--- src/rtl/rx_core_pkg.sv ---
// Shared widths and saturation helpers for the RF-ADC receive datapath.
package rx_core_pkg;

  localparam int LANES     = 8;
  localparam int SAMPLE_W  = 16;
  localparam int GAIN_FRAC = 4;
  localparam int BLOCK_W   = 19;
  localparam int RES_W     = 32;
  localparam int PROD_W    = SAMPLE_W + 9;

  typedef logic signed [SAMPLE_W-1:0] sample_t;
  typedef logic signed [PROD_W-1:0]   prod_t;

  // Drop the Q4.4 fraction (floor) and clamp into the 16-bit sample range.
  function automatic sample_t sat16(input prod_t prod);
    prod_t shifted;
    shifted = prod >>> GAIN_FRAC;
    if (shifted > prod_t'(32767)) begin
      return sample_t'(32767);
    end else if (shifted < prod_t'(-32768)) begin
      return sample_t'(-32768);
    end else begin
      return shifted[SAMPLE_W-1:0];
    end
  endfunction

  function automatic logic [SAMPLE_W-1:0] abs_sat16(input sample_t s);
    if (s == sample_t'(-32768)) begin
      return 16'h7FFF;
    end else if (s[SAMPLE_W-1]) begin
      return -s;
    end else begin
      return s;
    end
  endfunction

endpackage

--- src/rtl/rx_result_fifo.sv ---
// First-word-fall-through result FIFO; a write into a full FIFO is accepted
// only when a read retires an entry in the same cycle.
module rx_result_fifo #(
  parameter int DEPTH = 4,
  parameter int WIDTH = 32
) (
  input  logic             clock,
  input  logic             reset,
  input  logic             wrEn_i,
  input  logic [WIDTH-1:0] wrData_i,
  input  logic             rdEn_i,
  output logic [WIDTH-1:0] rdData_o,
  output logic             empty_o,
  output logic             full_o
);

  localparam int AW = $clog2(DEPTH);

  logic [WIDTH-1:0] mem_q [DEPTH];
  logic [AW-1:0]    wrPtr_q, rdPtr_q;
  logic [AW:0]      count_q, count_d;
  logic             doWrite, doRead;

  assign empty_o  = (count_q == '0);
  assign full_o   = (count_q == (AW+1)'(DEPTH));
  assign doRead   = rdEn_i && !empty_o;
  assign doWrite  = wrEn_i && (!full_o || doRead);
  assign rdData_o = empty_o ? '0 : mem_q[rdPtr_q];

  always_comb begin
    count_d = count_q;
    case ({doWrite, doRead})
      2'b10:   count_d = count_q + (AW+1)'(1);
      2'b01:   count_d = count_q - (AW+1)'(1);
      default: count_d = count_q;
    endcase
  end

  always_ff @(posedge clock) begin
    if (reset) begin
      wrPtr_q <= '0;
      rdPtr_q <= '0;
      count_q <= '0;
    end else begin
      if (doWrite) wrPtr_q <= wrPtr_q + AW'(1);
      if (doRead)  rdPtr_q <= rdPtr_q + AW'(1);
      count_q <= count_d;
    end
  end

  always_ff @(posedge clock) begin
    if (doWrite) mem_q[wrPtr_q] <= wrData_i;
  end

endmodule

--- src/rtl/rx_core.sv ---
// RF-ADC receive core: gain, 8-lane block sum, boxcar decimator into a result
// FIFO, plus a per-interval peak-magnitude monitor tapped after the gain stage.
module rx_core
  import rx_core_pkg::*;
#(
  parameter int FIFO_DEPTH   = 4,
  parameter int MAX_DEC_LOG2 = 10
) (
  input  logic         clock,
  input  logic         reset,
  input  logic [7:0]   rx_gain,
  input  logic [3:0]   dec_log2,
  input  logic [15:0]  interval_len,
  input  logic         clear_overflow,
  input  logic [127:0] adc_data,
  input  logic         adc_valid,
  output logic [31:0]  m_data,
  output logic         m_valid,
  input  logic         m_ready,
  output logic         overflow,
  output logic [15:0]  interval_max,
  output logic         interval_max_valid
);

  localparam int CNT_W = MAX_DEC_LOG2 + 1;

  sample_t                     gained_d [LANES];
  sample_t                     gained_q [LANES];
  logic signed [SAMPLE_W:0]    pairSum_d [LANES/2];
  logic signed [SAMPLE_W:0]    pairSum_q [LANES/2];
  logic signed [BLOCK_W-1:0]   blockSum_d, blockSum_q;
  logic                        s1Valid_q, s2Valid_q, s3Valid_q;
  prod_t                       laneExt, gainExt;

  logic signed [RES_W-1:0]     acc_q, acc_d, result_q, result_d, blockExt;
  logic [CNT_W-1:0]            blkCnt_q, blkCnt_d, winLast;
  logic [3:0]                  winD_q, winD_d, dClamp, dCur;
  logic                        resValid_q, resValid_d;

  logic [15:0]                 peak_q, peak_d, laneMax, laneAbs, peakNew;
  logic [15:0]                 ivCnt_q, ivCnt_d, ivLen_q, ivLen_d, lenCur;
  logic [15:0]                 intervalMax_q, intervalMax_d;
  logic                        intervalMaxValid_d, intervalMaxValid_q;
  logic                        overflow_q, overflow_d;
  logic                        fifoFull, fifoEmpty;

  always_comb begin
    laneExt = '0;
    gainExt = prod_t'({1'b0, rx_gain});
    for (int k = 0; k < LANES; k++) begin
      laneExt     = prod_t'($signed(adc_data[SAMPLE_W*k +: SAMPLE_W]));
      gained_d[k] = sat16(laneExt * gainExt);
    end
    for (int i = 0; i < LANES/2; i++) begin
      pairSum_d[i] = {gained_q[2*i][SAMPLE_W-1], gained_q[2*i]}
                   + {gained_q[2*i+1][SAMPLE_W-1], gained_q[2*i+1]};
    end
    blockSum_d = {{2{pairSum_q[0][SAMPLE_W]}}, pairSum_q[0]}
               + {{2{pairSum_q[1][SAMPLE_W]}}, pairSum_q[1]}
               + {{2{pairSum_q[2][SAMPLE_W]}}, pairSum_q[2]}
               + {{2{pairSum_q[3][SAMPLE_W]}}, pairSum_q[3]};
  end

  always_ff @(posedge clock) begin
    if (reset) begin
      gained_q   <= '{default: '0};
      pairSum_q  <= '{default: '0};
      blockSum_q <= '0;
      s1Valid_q  <= 1'b0;
      s2Valid_q  <= 1'b0;
      s3Valid_q  <= 1'b0;
    end else begin
      s1Valid_q <= adc_valid;
      s2Valid_q <= s1Valid_q;
      s3Valid_q <= s2Valid_q;
      if (adc_valid) gained_q   <= gained_d;
      if (s1Valid_q) pairSum_q  <= pairSum_d;
      if (s2Valid_q) blockSum_q <= blockSum_d;
    end
  end

  // Window length is frozen at the first block so a mid-window change waits.
  always_comb begin
    dClamp     = (dec_log2 > 4'(MAX_DEC_LOG2)) ? 4'(MAX_DEC_LOG2) : dec_log2;
    dCur       = (blkCnt_q == '0) ? dClamp : winD_q;
    winLast    = (CNT_W'(1) << dCur) - CNT_W'(1);
    blockExt   = {{(RES_W-BLOCK_W){blockSum_q[BLOCK_W-1]}}, blockSum_q};
    acc_d      = acc_q;
    blkCnt_d   = blkCnt_q;
    winD_d     = winD_q;
    result_d   = result_q;
    resValid_d = 1'b0;
    if (s3Valid_q) begin
      winD_d = dCur;
      if (blkCnt_q == winLast) begin
        result_d   = acc_q + blockExt;
        resValid_d = 1'b1;
        acc_d      = '0;
        blkCnt_d   = '0;
      end else begin
        acc_d    = acc_q + blockExt;
        blkCnt_d = blkCnt_q + CNT_W'(1);
      end
    end
  end

  always_comb begin
    laneMax = '0;
    laneAbs = '0;
    for (int k = 0; k < LANES; k++) begin
      laneAbs = abs_sat16(gained_q[k]);
      if (laneAbs > laneMax) laneMax = laneAbs;
    end
    peakNew            = (laneMax > peak_q) ? laneMax : peak_q;
    lenCur             = (ivCnt_q != '0) ? ivLen_q :
                         ((interval_len == '0) ? 16'd1 : interval_len);
    peak_d             = peak_q;
    ivCnt_d            = ivCnt_q;
    ivLen_d            = ivLen_q;
    intervalMax_d      = intervalMax_q;
    intervalMaxValid_d = 1'b0;
    if (s1Valid_q) begin
      ivLen_d = lenCur;
      if (ivCnt_q == lenCur - 16'd1) begin
        intervalMax_d      = peakNew;
        intervalMaxValid_d = 1'b1;
        peak_d             = '0;
        ivCnt_d            = '0;
      end else begin
        peak_d  = peakNew;
        ivCnt_d = ivCnt_q + 16'd1;
      end
    end
  end

  // A result is lost only when the FIFO is full and nothing drains this cycle.
  always_comb begin
    overflow_d = overflow_q;
    if (resValid_q && fifoFull && !m_ready) begin
      overflow_d = 1'b1;
    end else if (clear_overflow) begin
      overflow_d = 1'b0;
    end
  end

  always_ff @(posedge clock) begin
    if (reset) begin
      acc_q              <= '0;
      blkCnt_q           <= '0;
      winD_q             <= '0;
      result_q           <= '0;
      resValid_q         <= 1'b0;
      peak_q             <= '0;
      ivCnt_q            <= '0;
      ivLen_q            <= '0;
      intervalMax_q      <= '0;
      intervalMaxValid_q <= 1'b0;
      overflow_q         <= 1'b0;
    end else begin
      acc_q              <= acc_d;
      blkCnt_q           <= blkCnt_d;
      winD_q             <= winD_d;
      result_q           <= result_d;
      resValid_q         <= resValid_d;
      peak_q             <= peak_d;
      ivCnt_q            <= ivCnt_d;
      ivLen_q            <= ivLen_d;
      intervalMax_q      <= intervalMax_d;
      intervalMaxValid_q <= intervalMaxValid_d;
      overflow_q         <= overflow_d;
    end
  end

  rx_result_fifo #(
    .DEPTH (FIFO_DEPTH),
    .WIDTH (RES_W)
  ) resultFifo (
    .clock    (clock),
    .reset    (reset),
    .wrEn_i   (resValid_q),
    .wrData_i (result_q),
    .rdEn_i   (m_ready),
    .rdData_o (m_data),
    .empty_o  (fifoEmpty),
    .full_o   (fifoFull)
  );

  assign m_valid            = !fifoEmpty;
  assign overflow           = overflow_q;
  assign interval_max       = intervalMax_q;
  assign interval_max_valid = intervalMaxValid_q;

endmodule

--- config.mk ---
export PLATFORM = ihp-sg13g2
export DESIGN_NAME = rx_core
export DESIGN_NICKNAME = d
export VERILOG_FILES = /design/src/rtl/rx_core_pkg.sv /design/src/rtl/rx_result_fifo.sv /design/src/rtl/rx_core.sv
export SDC_FILE = /design/constraint.sdc
export NUM_CORES = 2
export LEC_CHECK = 0
export ABC_AREA = 1
export BUFFER_PORTS_ARGS = -buffer_cell sg13g2_buf_4
export CAP_MARGIN = 15
export CORE_MARGIN = 20
export CORE_UTILIZATION = 41
export DETAILED_ROUTE_END_ITERATION = 6
export GPL_TIMING_DRIVEN = 0
export PLACE_DENSITY = 0.66
export SYNTH_ARGS = -nofsm -noshare
export SYNTH_HDL_FRONTEND = slang
export SYNTH_HIERARCHICAL = 1
export SYNTH_SLANG_ARGS = --single-unit
--- constraint.sdc ---
create_clock -name clock -period 16.65 [get_ports clock]
set_input_delay 2.4975 -clock clock [delete_from_list [all_inputs] [get_ports clock]]
set_output_delay 2.4975 -clock clock [all_outputs]
set_load 0.005 [all_outputs]
==> results.json <==
{
  "clkPwrFrac_pct": 10.7,
  "seq_area_mm2": 0.0245,
  "track_usage_pct": 11.7,
  "grt_pass1_vias": 69200,
  "antenna_left": 0,
  "n_tap_cell": 0,
  "tns_ns": 0,
  "synth_cell_type_count": 41,
  "numCtsBuffers": 80,
  "syn_area_per_cell_um2": 11.3,
  "fin_skew_ns": 0.0131,
  "cts_root_buffer": "buf_16",
  "start_util_pct": 41.3,
  "clk_pin_slew_ns": 0.03,
  "highest_layer": "Metal5",
  "internal_power_uw": 5430,
  "drv_fanout": 1,
  "avgViaCountPerCell": 6.00,
  "critPathArrivalTime_ns": 13.16,
  "grt_max_degree": 17,
  "p_sw_uw": 4810,
  "holdWs_ns": 0.283,
  "rsz0062_at_grt": "no",
  "cts_tree": "done",
  "antenna_cells": 0,
  "fmax_mhz": 77.1,
  "vdd_drop_max_v": 0.00581,
  "synth_top_area_cell": "dfrbpq_1",
  "setup_violations": 0,
  "worstSetupStartpointType": "input port",
  "slew_violations": 0,
  "nNetsFinal": 12400,
  "final-hold-violation-count": 0,
  "pre_cts_ws_ns": 3.45,
  "postCtsSetupBuffers": 0,
  "ys_top_cells_by_area": "dfrbpq_1 19%, nand2_1 13%, xnor2_1 12%",
  "wl_metal3_um": 135000,
  "antenna_found_initial": 14,
  "clock_latency_ns": 0.34,
  "yosys_warnings": 4,
  "io_buffers": 73,
  "holdBufCountCts": 0,
  "wl_metal2_um": 165000,
  "syn-cell-area_mm2": 0.127,
  "clk_path_buf_depth": 3,
  "tightestPinTransition_ns": 0.523,
  "cts_max_level": 4,
  "ys_ff_latch": 501,
  "utilization_pct": 44.9,
  "crit_type": "in -> reg",
  "overflow": 0,
  "slew_headroom_pct": 79.2,
  "violations": "fanout limit",
  "routed_wirelength_um": 333000,
  "placementRows": 146,
  "leakage_uw": 11.1,
  "sequentialPowerShare_pct": 17.8,
  "dr.pass1.iters": 5,
  "vias": 73300,
  "crit_buf_inv": 32,
  "gp_congestion": 0.521,
  "fillCellCount": 19600,
  "max_cap_viol_count": 0,
  "period_share_pct": 77.9,
  "wl_metal4_um": 31400,
  "cp_top_family": "buffers and inverters",
  "setup_ws_ns": 3.68,
  "slowest_delay_ns": 0.43,
  "path_common_cell": "buf_1",
  "crit_required_ns": 16.84,
  "cts_resized": 0,
  "drcViolationCount": 0,
  "min_period_ns": 12.97,
  "status": "complete, but fails checks",
  "synthCells": 11200,
  "p_comb_share_pct": 71.5,
  "critPathCaptureType": "flop",
  "multi_input_area_mm2": 0.0879,
  "io_pins": 212,
  "grt_pass1_wl_um": 489000,
  "layout-drive-gt1-share_pct": 5.28,
  "powerDensity_mw_per_mm2": 74.5,
  "ys_seq_area_share_pct": 19.4,
  "die_h_um": 596,
  "dr.first_iter.drc_count": 4903,
  "wl_per_cell_um": 27.3,
  "die_x_um": 596,
  "hold_path.class": "reg -> reg",
  "synth_top_cell_area_share_pct": 19.4,
  "die_area_mm2": 0.355,
  "switching_share_pct": 46.9,
  "cp_slowest_cell": "nand4_1",
  "core_area_mm2": 0.307,
  "dp_hpwl_um": 292000,
  "worst-path-max-fanout": 8,
  "cts_sinks": 501,
  "syn_to_final_growth_pct": 8.55
}
[worst register-to-register path: cells and delay by family (launching register included)]
| family | cells | stage delay (ns) |
|---|---|---|
| buffers and inverters | 39 | 4.37 |
| AO/OA/AOI/OAI | 13 | 2.15 |
| AND/OR/NAND/NOR | 60 | 5.09 |
| flip-flops | 1 | 0.20 |
[stage by stage]
| stage | total power [µW] | instances | instance area, µm² |
|---|---|---|---|
| 4_1_cts | 10200 | 12200 | 138000 |
| 3_3_place_gp | 8820 | 11800 | 131000 |
| 6_report | 10300 | 12200 | 138000 |
| 3_5_place_dp | 9070 | 12100 | 134000 |
| 5_1_grt | 11000 | 12200 | 138000 |
| 2_1_floorplan | 7370 | 11700 | 130000 |
[per-layer routing]
metal   track usage (%)  vias to the layer above
Metal5                0                        -
Metal4             1.64                       88
Metal3             17.5                     2845
Metal2             29.0                    33300
Metal1                -                    37000
[cell usage after synthesis, drive strengths merged]
| library cell | n |
|---|---|
| a21o | 208 |
| a21oi | 783 |
| a221oi | 110 |
| a22oi | 112 |
| and2 | 224 |
| and3 | 2 |
| and4 | 1 |
| buf | 723 |
| dfrbpq | 501 |
| dlygate4sd2 | 1 |
| inv | 1152 |
| mux2 | 1 |
| nand2 | 2553 |
| nand2b | 407 |
| nand3 | 354 |
| nand3b | 48 |
| nand4 | 28 |
| nor2 | 904 |
| nor2b | 201 |
| nor3 | 128 |
| nor4 | 23 |
| o21ai | 714 |
| or2 | 51 |
| or3 | 3 |
| tiehi | 2 |
| xnor2 | 1088 |
| xor2 | 902 |
[power groups by stage]
stage	logic [µW]	registers, µW	clock network (µW)
after floorplan	5550	1820	0
after global placement	6980	1840	0
after detailed placement	7230	1840	0
after CTS	7250	1830	1100
after global routing	8050	1830	1150
final	7330	1830	1100
[sequential cells by signal, indices dropped and copies added, names as in the netlist, 2 cells and up, named ones only]
name                count
acc_q                  32
blockSum_q             19
interval_max           16
winD_q                  4
resultFifo/wrPtr_q      2
gained_q              128
peak_q                 16
result_q               32
pairSum_q              68
ivLen_q                16
resultFifo/mem_q      128
resultFifo/count_q      3
blkCnt_q               11
resultFifo/rdPtr_q      2
ivCnt_q                16
[final cells by class]
class | count | share of cell area, %
clock buffer | 82 | 2.69
multi-input combinational | 8845 | 63.9
inverter | 1152 | 4.62
tie | 501 | 2.64
timing repair buffer | 413 | 2.56
sequential | 501 | 17.8
buffer | 724 | 5.78
[cells in the final DEF (no fill, tap or decap), types with 3 or more instances in the layout]
cell type  instances
a21oi_1          749
buf_4             95
inv_2             36
nor2_1           860
o21ai_1          714
buf_16           123
xnor2_1         1088
inv_4              4
dfrbpq_1         501
buf_8             57
buf_1            932
a22oi_1          112
nor2_2            44
nor4_1            23
nand2b_2           6
a221oi_1         110
nor2b_2           11
nand2_1         2344
buf_2             11
xor2_1           902
nand3b_1          48
nand2b_1         401
tiehi            501
nor3_2            12
inv_1           1112
nand2_2          209
nor3_1           116
or2_1             50
a21oi_2           34
nand3_1          354
or3_1              3
nand4_1           28
a21o_1           208
nor2b_1          190
and2_1           224
[final timing paths]
check                                                          to  slack [ns]  cells after the start                               from
worst max register to register      interval_max[14]$_SDFFE_PP0P_        4.67                    112         gained_q[112]$_SDFFE_PP0P_
worst min register to register  resultFifo/mem_q[0][18]$_DFFE_PP_        0.28                      2  resultFifo/mem_q[0][18]$_DFFE_PP_
worst min-delay path            resultFifo/mem_q[0][18]$_DFFE_PP_        0.28                      2  resultFifo/mem_q[0][18]$_DFFE_PP_
worst max-delay path                    gained_q[45]$_SDFFE_PP0P_        3.68                     48                         rx_gain[5]
[cells by family after synthesis]
logic type | after synthesis | synth area share (%)
flops | 501 | 19.4
compound gates | 1927 | 15.2
mux | 1 | 0.0143
xor+xnor | 1990 | 22.8
other cells | 2 | 0.0114
simple gates | 4927 | 31.4
buf+inv | 1876 | 11.3
Power figures use the tool's default switching activity.
